<file path="src/rtl/ram_fifo_pkg.sv">
`default_nettype none
// ============================================================================
// Module   : ram_fifo_pkg
// Brief    : Default geometry constants and address-width helper for the
//            RAM-backed FIFO controller.
// Revision : 1.0
// ============================================================================
package ram_fifo_pkg;

  localparam int DEF_MEM_WIDTH = 16;
  localparam int DEF_MEM_DEPTH = 1024;
  localparam int DEF_AFULL_LVL = 1000;

  function automatic int addr_size(input int depth);
    return $clog2(depth);
  endfunction

  localparam int DEF_ADDR_SIZE = addr_size(DEF_MEM_DEPTH);

endpackage
`default_nettype wire

</file>
<file path="src/rtl/ram_fifo_ctrl.sv">
`default_nettype none
// ============================================================================
// Module   : ram_fifo_ctrl
// Brief    : FIFO controller driving a dpr_sync RAM: push/pop handshake to RAM
//            commands, wrap-around pointers, occupancy and status flags.
// Revision : 1.0
// ============================================================================
module ram_fifo_ctrl
  import ram_fifo_pkg::*;
#(
  parameter int MEM_WIDTH = DEF_MEM_WIDTH,
  parameter int MEM_DEPTH = DEF_MEM_DEPTH,
  parameter int ADDR_SIZE = addr_size(MEM_DEPTH),
  parameter int AFULL_LVL = DEF_AFULL_LVL
) (
  input  logic                 clk,
  input  logic                 rst,
  input  logic                 flush,
  input  logic                 push,
  input  logic [MEM_WIDTH-1:0] push_data,
  input  logic                 pop,
  output logic [MEM_WIDTH-1:0] pop_data,
  output logic                 pop_valid,
  output logic                 full,
  output logic                 empty,
  output logic                 almost_full,
  output logic [ADDR_SIZE:0]   count,
  output logic                 overflow,
  output logic                 underflow,
  output logic [MEM_WIDTH-1:0] mem_din,
  output logic [ADDR_SIZE-1:0] mem_addr_wr,
  output logic [ADDR_SIZE-1:0] mem_addr_rd,
  output logic                 mem_wr_en,
  output logic                 mem_rd_en,
  output logic                 mem_blk_select,
  input  logic [MEM_WIDTH-1:0] mem_dout
);

  localparam logic [ADDR_SIZE:0] c_depth = (ADDR_SIZE+1)'(MEM_DEPTH);
  localparam logic [ADDR_SIZE:0] c_afull = (ADDR_SIZE+1)'(AFULL_LVL);

  logic [ADDR_SIZE-1:0] r_wr_ptr;
  logic [ADDR_SIZE-1:0] r_rd_ptr;
  logic [ADDR_SIZE:0]   r_count;
  logic                 r_pop_valid;
  logic                 r_overflow;
  logic                 r_underflow;

  logic w_full;
  logic w_empty;
  logic w_pop_acc;
  logic w_push_acc;

  assign w_full  = (r_count == c_depth);
  assign w_empty = (r_count == '0);

  // A pop frees a slot in the same cycle, so a full FIFO still takes a push paired with a pop.
  assign w_pop_acc  = pop  & ~w_empty & ~flush;
  assign w_push_acc = push & (~w_full | w_pop_acc) & ~flush;

  always_ff @(posedge clk or negedge rst) begin
    if (!rst) begin
      r_wr_ptr    <= '0;
      r_rd_ptr    <= '0;
      r_count     <= '0;
      r_pop_valid <= 1'b0;
      r_overflow  <= 1'b0;
      r_underflow <= 1'b0;
    end else if (flush) begin
      r_wr_ptr    <= '0;
      r_rd_ptr    <= '0;
      r_count     <= '0;
      r_pop_valid <= 1'b0;
      r_overflow  <= 1'b0;
      r_underflow <= 1'b0;
    end else begin
      r_pop_valid <= w_pop_acc;
      if (w_push_acc) r_wr_ptr <= r_wr_ptr + 1'b1;
      if (w_pop_acc)  r_rd_ptr <= r_rd_ptr + 1'b1;
      case ({w_push_acc, w_pop_acc})
        2'b10:   r_count <= r_count + 1'b1;
        2'b01:   r_count <= r_count - 1'b1;
        default: r_count <= r_count;
      endcase
      if (push && !w_push_acc) r_overflow  <= 1'b1;
      if (pop  && !w_pop_acc)  r_underflow <= 1'b1;
    end
  end

  assign mem_wr_en      = w_push_acc;
  assign mem_rd_en      = w_pop_acc;
  assign mem_blk_select = w_push_acc | w_pop_acc;
  assign mem_addr_wr    = r_wr_ptr;
  assign mem_addr_rd    = r_rd_ptr;
  assign mem_din        = push_data;

  assign pop_data    = mem_dout;
  assign pop_valid   = r_pop_valid;
  assign full        = w_full;
  assign empty       = w_empty;
  assign almost_full = (r_count >= c_afull);
  assign count       = r_count;
  assign overflow    = r_overflow;
  assign underflow   = r_underflow;

endmodule
`default_nettype wire

</file>
<file path="config.mk">
export PLATFORM = asap7
export DESIGN_NAME = ram_fifo_ctrl
export DESIGN_NICKNAME = d
export VERILOG_FILES = /design/src/rtl/ram_fifo_pkg.sv /design/src/rtl/ram_fifo_ctrl.sv
export SDC_FILE = /design/constraint.sdc
export NUM_CORES = 1
export LEC_CHECK = 0
export BUFFER_PORTS_ARGS = -buffer_cell BUFx2_ASAP7_75t_R
export CAP_MARGIN = 15
export CELL_PAD_IN_SITES_DETAIL_PLACEMENT = 2
export CELL_PAD_IN_SITES_GLOBAL_PLACEMENT = 2
export CORE_MARGIN = 2
export CORE_UTILIZATION = 33
export CORNER = TC
export DETAILED_ROUTE_END_ITERATION = 10
export PLACE_DENSITY_LB_ADDON = 0.1
export SLEW_MARGIN = 20
export SYNTH_ARGS = -nofsm -noshare
export SYNTH_HDL_FRONTEND = slang
export SYNTH_SLANG_ARGS = --single-unit
export TNS_END_PERCENT = 5
</file>
<file path="constraint.sdc">
# times in ps, capacitances in fF
create_clock -name clk -period 920 [get_ports clk]
set_clock_uncertainty 15 [all_clocks]
set_input_delay 138 -clock clk [delete_from_list [all_inputs] [get_ports clk]]
set_output_delay 138 -clock clk [all_outputs]
set_load 2 [all_outputs]
</file>
==> flow_metrics.env, run 1 <==
export IMPL_endpoint_kind="output port"
export IMPL_tightest_slew_ps=194.5
export IMPL_area_growth_pct=12.45
export IMPL_slew_viol_final=0
export IMPL_rr_startpoint="count[5]"
export IMPL_first_pass_iters=2
export IMPL_wl_m2_um=350
export IMPL_synth_avg_cell_area_um2=0.1264
export IMPL_dieArea_um2=205.0
export IMPL_synth_comb_area_leader="simple AND/OR/NAND/NOR gates"
export IMPL_dp_slack_ps=327.0
export IMPL_drive_above_1_share_pct=32.71
export IMPL_vias_per_cell=6.329
export IMPL_cpMaxStageDelayCell="INVx1"
export IMPL_critPathLaunch="flush"
export IMPL_clk_path_buf_depth=2
export IMPL_min_from="overflow"
export IMPL_synth_warnings=1
export IMPL_postCtsHoldBufs=0
export IMPL_hold_ws_ps=55.18
export IMPL_outcome="finished clean"
export IMPL_cp_cell_sequence="BUFx2, INVx1, NAND2x1, OR2x2, INVx2, OR2x2, BUFx2"
export IMPL_power_leakage_nw=29.24
export IMPL_cp_arrival_ps=438
export IMPL_powerDensity_nw_per_um2=3480
export IMPL_multi_input_area_um2=16.97
export IMPL_dp_hpwl_um=628.8
export IMPL_grt_max_degree=35
export IMPL_worstSetupPathType="in -> out"
export IMPL_synthTopCellsByCount="INVx1, BUFx2, DFFASRHQNx1"
export IMPL_finalCritPeriodShare_pct=64.27
export IMPL_hold_viol_final=0
export IMPL_async_flop_share_pct=100.0
export IMPL_syn_area_um2=35.14
export IMPL_postCtsSetupRepairBufs=0
export IMPL_synth_xor_area_share_pct=3.651
export IMPL_clock_sinks=34
export IMPL_use_m2_pct=10.49
export IMPL_routedWlPerCell_um=2.086
export IMPL_layout_min_cycle_time_ps=591.3
export IMPL_relSlewSlack_pct=39.20
export IMPL_cts_resized_gates=0
export IMPL_synthSimpleGateAreaFrac_pct=28.51
export IMPL_instances_no_fill=395
export IMPL_gr_usage_all_layers_pct=4.748
export IMPL_m4_length_um=61
export IMPL_placedCellCount=387
export IMPL_layout_area_seq_um2=12.89
export IMPL_die_w_um=14.32
export IMPL_synth_cell_types=35
export IMPL_start_util_pct=34.28
export IMPL_grt_busiest_layer="M2"
export IMPL_ir_drop_v=0.0007845
export IMPL_worst_path_max_fanout=28
export IMPL_diodes=0
export IMPL_grt_util_m4_pct=2.158
export IMPL_ys_flop_type="DFFASRHQNx1"
export IMPL_fp_dieH_um=14.32
export IMPL_drc=0
export IMPL_route_m3_wl_um=373
export IMPL_netlist_area_leader_share_pct=36.68
export IMPL_portBuffers=44
export IMPL_fill_cells=658
export IMPL_rsz0062_at_grt="false"
export IMPL_placed_area_um2=38.68
export IMPL_cts_root_buf="BUFx2"
export IMPL_cp_required_ps=767
export IMPL_fin_ws_ps=328.7
export IMPL_gp_congestion=0.5321
export IMPL_htree_num_levels=2
export IMPL_design_area_um2=39.51
export IMPL_drv_cap=0
export IMPL_grt_pass1_vias=2357
export IMPL_finalSetupTns_ps=0
export IMPL_core_um2=102.5
export IMPL_rows=37
export IMPL_ys_seq_area_share_pct=36.68
export IMPL_cts_tree="done"
export IMPL_vias=2500
export IMPL_cp_slowest_stage_delay_ps=93
export IMPL_ios=109
export IMPL_nNetsFinal=358
export IMPL_synth_most_common_cell="INVx1"
export IMPL_routed_wl_um=824
export IMPL_grt_pass1_wl_um=1283
export IMPL_hp_class="reg -> reg"
export IMPL_fmax_mhz=1691
export IMPL_grtUsagem3_pct=8.932
export IMPL_drtIter0Drc=49
export IMPL_postRouteAntennaNets=0
export IMPL_yosysTopAreaCell="DFFASRHQNx1"
export IMPL_ys_seq_elements=34
export IMPL_synthTopCellsByArea="DFFASRHQNx1, BUFx2, INVx1, AND3x1, XNOR2x2"
export IMPL_clk_latency_ps=54
export IMPL_synth_compound_area_share_pct=15.56
export IMPL_critPathLaunchType="primary input"
export IMPL_grt_overflow_total=0
export IMPL_cts_made_buffers=5
export IMPL_clkTransAtPathRegs_ps=37
export IMPL_synth_fa_ha_area_share_pct=0.5809
export IMPL_finalSetupViolations=0
export IMPL_syn_inst=278
final timing paths:
check                                 end  slack, ps  cells past startpoint
min                              overflow         55                      2
max                        mem_blk_select        329                      7
min reg2reg                      overflow         55                      2
min in group asynchronous  mem_addr_rd[2]         92                      1
max reg2reg                     count[10]        372                     11
max in group asynchronous  mem_addr_wr[5]        765                      1
metal layers:
metal,share of wire [%],vias up
M1,-,944
M2,42,1377
M3,45,94
M4,7.4,75
M5,4.6,10
M6,0.12,0
M7,0,-
logic make-up after synthesis:
logic type	Yosys count
other	1
xor gates and xnor gates	8
adders and majority gates	1
AOI/OAI and AO/OA	46
buffers and inverters	86
and+or+nand+nor	102
DFF	34
worst max-delay path: cells and delay by family:
| kind | cells | cell delay [ps] |
|---|---|---|
| buffers and inverters | 4 | 175 |
| AND/OR/NAND/NOR | 3 | 119 |
flip-flops by register name, indices dropped and copies added, names as in the netlist:
signal and count:
count 11, mem_addr_rd 10, mem_addr_wr 10, overflow 1, pop_valid 1, underflow 1
power by group:
group          internal (W)  switching [W]  total (W)  leakage (nW)
Clock             0.0000142      0.0000166  0.0000308         0.989
Combinational     0.0000277      0.0000356  0.0000634          23.3
Sequential        0.0000348     0.00000850  0.0000433          4.96
Total             0.0000767      0.0000607   0.000137          29.2
final cells by class:
cell class	instances	share of cell area, %
Tie cell	34	3.764
Tap cell	74	5.461
Sequential cell	34	32.62
Clock buffer	7	1.882
Multi-Input combinational cell	157	42.95
Clock inverter	1	0.2214
Inverter	44	4.982
Timing Repair Buffer	44	8.118
metrics by stage:
| stage | power (W) | utilization (%) |
|---|---|---|
| finish | 0.0001375 | 38.55 |
| global route | 0.0001441 | 38.55 |
| CTS | 0.0001395 | 38.55 |
| detailed placement | 0.0001088 | 37.74 |
| global placement | 0.0001087 | 37.74 |
| floorplan | 0.00009907 | - |
placed cells by master (no fill, tap or decap), types with 6 or more instances in the layout:
cell type / netlist / layout
BUFx2: 37 / 49
INVx1: 41 / 41
DFFASRHQNx1: 34 / 34
TIEHIx1: 1 / 34
AND3x1: 19 / 19
AND2x2: 14 / 14
OR3x1: 14 / 14
AO21x1: 14 / 14
NAND2x1: 13 / 13
OR2x2: 9 / 9
XNOR2x2: 8 / 8
NOR2x1: 8 / 8
OA21x2: 7 / 7
OR5x1: 6 / 6
OA211x2: 6 / 6
OR4x1: 6 / 6
Power figures use the tool's default switching activity.
==> run 2: changes to the inputs <==
- CORE_UTILIZATION: 33 -> 27
- clock period: 920 -> 475 ps (I/O delays scaled with it)
==> run 2 against run 1 <==
  * Global-route usage decreased by 0.24 points
  * Combinational power is 120% higher
  * Sequential cell count did not move
  * Via count increased by 3.6%
  * Core utilization down 5.7 points
  * Die area grew 16%
  * Routed wire length rose by 8.3%
  * Largest cell class unchanged
==> flow_metrics.env, run 2 (synthesis gave the netlist of run 1 again) <==
export IMPL_outcome="finished clean"
export IMPL_route_m3_wl_um=416
export IMPL_power_leakage_nw=31.77
export IMPL_relSlewSlack_pct=48.08
export IMPL_dp_hpwl_um=675.6
export IMPL_mostFrequentLayoutCells="BUFx2, INVx1, DFFASRHQNx1, TIEHIx1, AND3x1"
export IMPL_rows=41
export IMPL_placed_area_um2=40.23
export IMPL_postRouteAntennaNets=0
export IMPL_core_um2=125.5
export IMPL_m4_length_um=62
export IMPL_rr_startpoint="count[2]"
export IMPL_grt_overflow_total=0
export IMPL_grt_pass1_wl_um=1382
export IMPL_clock_sinks=34
export IMPL_routedWlPerCell_um=2.134
export IMPL_area_growth_pct=17.22
export IMPL_endpoint_kind="output port"
export IMPL_rrSetupSlack_ps=40
export IMPL_die_w_um=15.41
export IMPL_clk_latency_ps=57
export IMPL_finalSetupTns_ps=0
export IMPL_cp_arrival_ps=361
export IMPL_largest_register_ff_count=11
export IMPL_final_common_cell="BUFx2"
export IMPL_grt_max_degree=35
export IMPL_dieArea_um2=237.4
export IMPL_finalCritPeriodShare_pct=94.13
export IMPL_grt_pass1_vias=2520
export IMPL_finalSetupViolations=0
export IMPL_cpMaxStageDelayCell="DFFASRHQNx1"
export IMPL_reg2reg_depth=11
export IMPL_critPathMostFrequentCell="OR2x2"
export IMPL_cts_resized_gates=0
export IMPL_postCtsSetupRepairBufs=0
export IMPL_portBuffers=44
export IMPL_gp_congestion=0.5563
export IMPL_drtIter0Drc=69
export IMPL_drc=0
export IMPL_drive_above_1_share_pct=35.71
export IMPL_design_area_um2=41.19
export IMPL_worst_path_max_fanout=10
export IMPL_start_util_pct=27.99
export IMPL_clk_path_buf_depth=2
export IMPL_critPathLaunchType="flip-flop"
export IMPL_powerDensity_nw_per_um2=6949
export IMPL_fp_dieH_um=15.41
export IMPL_vias_per_cell=6.196
export IMPL_hp_class="in -> async"
export IMPL_ios=109
export IMPL_layout_min_cycle_time_ps=447.1
export IMPL_clkTransAtPathRegs_ps=24
export IMPL_tightest_slew_ps=166.2
export IMPL_cts_root_buf="BUFx4"
export IMPL_cp_slowest_stage_delay_ps=60
export IMPL_worst_r2r_endpoint="count[10]"
export IMPL_hold_viol_final=0
export IMPL_worstSetupPathType="reg -> out"
export IMPL_htree_num_levels=2
export IMPL_drv_cap=0
export IMPL_cp_cell_sequence="BUFx3, AND3x1, AND5x1, OR2x2, INVx2, OR2x2, BUFx2"
export IMPL_diodes=0
export IMPL_cts_tree="done"
export IMPL_routed_wl_um=892
export IMPL_slew_viol_final=0
export IMPL_ir_drop_v=0.001102
export IMPL_first_pass_iters=2
export IMPL_nNetsFinal=373
export IMPL_wl_m2_um=382
export IMPL_cts_made_buffers=5
export IMPL_postCtsHoldBufs=0
export IMPL_gr_usage_all_layers_pct=4.510
export IMPL_cp_required_ps=389
export IMPL_vias=2590
export IMPL_fmax_mhz=2237
export IMPL_rsz0062_at_grt="false"
-- run 2: cell types whose count changed in the layout (fill, tap and decap cells not counted), sizes merged --
cell	before	now
BUF	51	67
INV	45	44
-- run 2: critical path, delay by kind of cell, from the launching register on --
kind          cells  cell delay [ps]
simple gates      4              166
buf+inv           3               75
flops             1               60
-- run 2: power by group --
group | leakage [nW] | total [W] | switching [W] | internal, W
clock | 1.21 | 0.0000675 | 0.0000306 | 0.0000369
sequential | 4.96 | 0.0000772 | 0.00000954 | 0.0000676
combinational | 25.6 | 0.000142 | 0.0000796 | 0.0000620
total | 31.8 | 0.000286 | 0.000120 | 0.000166
-- run 2: worst max-delay path by stage --
stage / endpoint / slack (ps) / startpoint
final: mem_blk_select / 28 / count[5]
after global routing: mem_blk_select / 13 / count[5]
after CTS: mem_blk_select / 23 / count[5]
after detailed placement: count[10] / 31 / pop
after global placement: count[10] / 35 / pop
after floorplan: count[10] / 9 / count[5]
-- run 2: layout make-up --
class,instances,area (um2)
fillers,723,84.35
multi-input cells,157,16.97
flip-flops and latches,34,12.89
repair buffers,59,4.520
well taps,82,2.391
inverters,44,1.968
tie cells,34,1.487
clock buffers,8,0.9623
-- run 2: stage by stage --
stage	util (%)	worst slack (ps)	instances	hold WS (ps)	total power (W)
4_1_cts	32.81	22.99	418	26.76	0.0002899
3_5_place_dp	32.04	31.36	410	58.59	0.0002223
5_1_grt	32.81	12.89	418	27.25	0.0003004
3_3_place_gp	32.04	34.94	410	58.59	0.0002223
2_1_floorplan	-	9.476	311	35.09	0.0001919
6_report	32.81	27.91	418	26.30	0.0002862
-- run 2: per-layer routing --
metal | up-vias | part of all wire [%] | GRT usage, %
M1 | 974 | - | -
M7 | - | 0 | 0
M5 | 6 | 3.4 | 1.444
M4 | 64 | 7.0 | 1.935
M6 | 0 | 0 | 0.02512
M3 | 108 | 47 | 8.873
M2 | 1438 | 43 | 9.749
==> run 3: changes to the inputs <==
- ABC_CLOCK_PERIOD_IN_PS: unset -> 475
- RECOVER_POWER: unset -> 50
==> run 3 against run 2 <==
  * Critical path depth unchanged
  * Total power decreased by 0.52%
  * Hold slack improved by 0.16 ps
  * Largest power group unchanged
  * Routed wire length increased by 0.34%
  * Largest cell class unchanged
  * Fmax unchanged
  * Sequential share of layout area increased by 0.13 points
  * Sequential power decreased by 0.8%
  * Design area decreased by 0.42%
  * First-iteration DRC count unchanged
  * Die area unchanged
==> flow_metrics.env, run 3 (synthesis gave the netlist of run 1 again) <==
export IMPL_outcome="finished clean"
export IMPL_worst_r2r_endpoint="count[10]"
export IMPL_cts_root_buf="BUFx4"
export IMPL_p_int_w=0.0001655
export IMPL_fill_cells=723
export IMPL_ios=109
export IMPL_cp_required_ps=389
export IMPL_core_um2=125.5
export IMPL_gp_congestion=0.5563
export IMPL_clk_latency_ps=57
export IMPL_finalCritPeriodShare_pct=94.13
export IMPL_switching_share_pct=41.87
export IMPL_die_w_um=15.41
export IMPL_fp_dieH_um=15.41
export IMPL_power_leakage_nw=31.71
export IMPL_worstSetupPathType="reg -> out"
export IMPL_slew_viol_final=0
export IMPL_rsz0062_at_grt="false"
export IMPL_fmax_mhz=2237
export IMPL_hp_class="in -> async"
export IMPL_final_common_cell="BUFx2"
export IMPL_rows=41
export IMPL_diodes=0
export IMPL_drtIter0Drc=69
export IMPL_nNetsFinal=373
export IMPL_layout_area_seq_um2=12.89
export IMPL_portBuffers=44
export IMPL_tightest_slew_ps=166.7
export IMPL_routed_wl_um=895
export IMPL_cp_cell_sequence="BUFx3, AND3x1, AND5x1, OR2x2, INVx2, OR2x2, BUFx2"
export IMPL_clk_path_buf_depth=2
export IMPL_reg2reg_depth=11
export IMPL_finalSetupViolations=0
export IMPL_rrSetupSlack_ps=31
export IMPL_multi_input_area_um2=16.80
export IMPL_grt_overflow_total=0
export IMPL_dp_hpwl_um=675.6
export IMPL_worst_path_max_fanout=10
export IMPL_grt_pass1_vias=2520
export IMPL_clock_sinks=34
export IMPL_p_total_w=0.0002847
export IMPL_start_util_pct=27.99
export IMPL_layout_min_cycle_time_ps=447.1
export IMPL_postRouteAntennaNets=0
export IMPL_cts_resized_gates=0
export IMPL_placedCellCount=410
export IMPL_clkTransAtPathRegs_ps=24
export IMPL_placed_area_um2=40.23
export IMPL_cp_slowest_stage_delay_ps=60
export IMPL_htree_num_levels=2
export IMPL_p_clk_share_pct=23.7
export IMPL_drive_above_1_share_pct=35.42
export IMPL_critPathMostFrequentCell="OR2x2"
export IMPL_cpMaxStageDelayCell="DFFASRHQNx1"
export IMPL_first_pass_iters=2
export IMPL_critPathLaunchType="flip-flop"
export IMPL_design_area_um2=41.01
export IMPL_pwr_share_seq_pct=26.9
export IMPL_endpoint_kind="output port"
export IMPL_vias=2603
export IMPL_grt_max_degree=35
export IMPL_powerDensity_nw_per_um2=6943
export IMPL_postCtsHoldBufs=0
export IMPL_area_growth_pct=16.72
export IMPL_grt_pass1_wl_um=1382
export IMPL_dieArea_um2=237.4
export IMPL_gr_usage_all_layers_pct=4.510
export IMPL_largest_register_ff_count=11
export IMPL_postCtsSetupRepairBufs=0
export IMPL_drc=0
export IMPL_relSlewSlack_pct=47.91
export IMPL_cp_arrival_ps=361
export IMPL_hold_viol_final=0
export IMPL_mostFrequentLayoutCells="BUFx2, INVx1, DFFASRHQNx1, TIEHIx1, AND3x1"
export IMPL_cts_made_buffers=5
export IMPL_ir_drop_v=0.001099
export IMPL_drv_cap=0
export IMPL_finalSetupTns_ps=0
export IMPL_rr_startpoint="count[2]"
export IMPL_routedWlPerCell_um=2.141
export IMPL_cts_tree="done"
export IMPL_combPwrFrac_pct=49.4
export IMPL_instances_no_fill=418
export IMPL_vias_per_cell=6.227
export IMPL_p_sw_w=0.0001192
-- run 3: changes by cell type in the layout (fill, tap and decap cells not counted) --
cell,change
AND5x2,-1
AND5x1,+1
-- run 3: critical path, delay by kind of cell, from the launching register on --
family        cells  cell delay, ps
buf+inv           3              75
simple gates      4             166
flops             1              60
-- run 3: worst max-delay path by stage --
| stage | startpoint | end | slack, ps | cells after the start |
|---|---|---|---|---|
| 5_1_grt | count[5] | mem_blk_select | 13 | 7 |
| 6_report | count[5] | mem_blk_select | 28 | 7 |
| 3_3_place_gp | pop | count[10] | 35 | 12 |
| 4_1_cts | count[5] | mem_blk_select | 23 | 7 |
| 2_1_floorplan | count[5] | count[10] | 9 | 12 |
| 3_5_place_dp | pop | count[10] | 31 | 12 |
-- run 3: layer usage --
metal	up-vias	global-route usage, %	wire [um]
M1	974	-	-
M2	1451	9.749	383
M3	108	8.873	417
M4	64	1.935	62
M5	6	1.444	30
M6	0	0.02512	0
M7	-	0	0
-- run 3: per-stage QoR --
| step | hold WS [ps] | setup slack [ps] | utilization (%) |
|---|---|---|---|
| 2_1_floorplan | 35.09 | 9.476 | - |
| 3_3_place_gp | 58.59 | 34.94 | 32.04 |
| 3_5_place_dp | 58.59 | 31.36 | 32.04 |
| 4_1_cts | 26.76 | 22.99 | 32.81 |
| 5_1_grt | 27.25 | 12.89 | 32.67 |
| 6_report | 26.47 | 27.91 | 32.67 |
-- run 3: power by group through the flow --
| stage | Sequential [W] | Clock (W) | Combinational (W) |
|---|---|---|---|
| floorplan | 0.0000826 | 0 | 0.000109 |
| global placement | 0.0000790 | 0 | 0.000143 |
| detailed placement | 0.0000790 | 0 | 0.000143 |
| CTS | 0.0000773 | 0.0000690 | 0.000144 |
| global route | 0.0000775 | 0.0000720 | 0.000149 |
| finish | 0.0000766 | 0.0000675 | 0.000141 |
-- run 3: cell type report --
class | instances | share of cell area, %
tie cells | 34 | 3.626
well taps | 82 | 5.830
multi-input cells | 157 | 40.95
repair buffers | 59 | 11.02
flip-flops and latches | 34 | 31.43
inverters | 44 | 4.799
clock buffers | 8 | 2.346
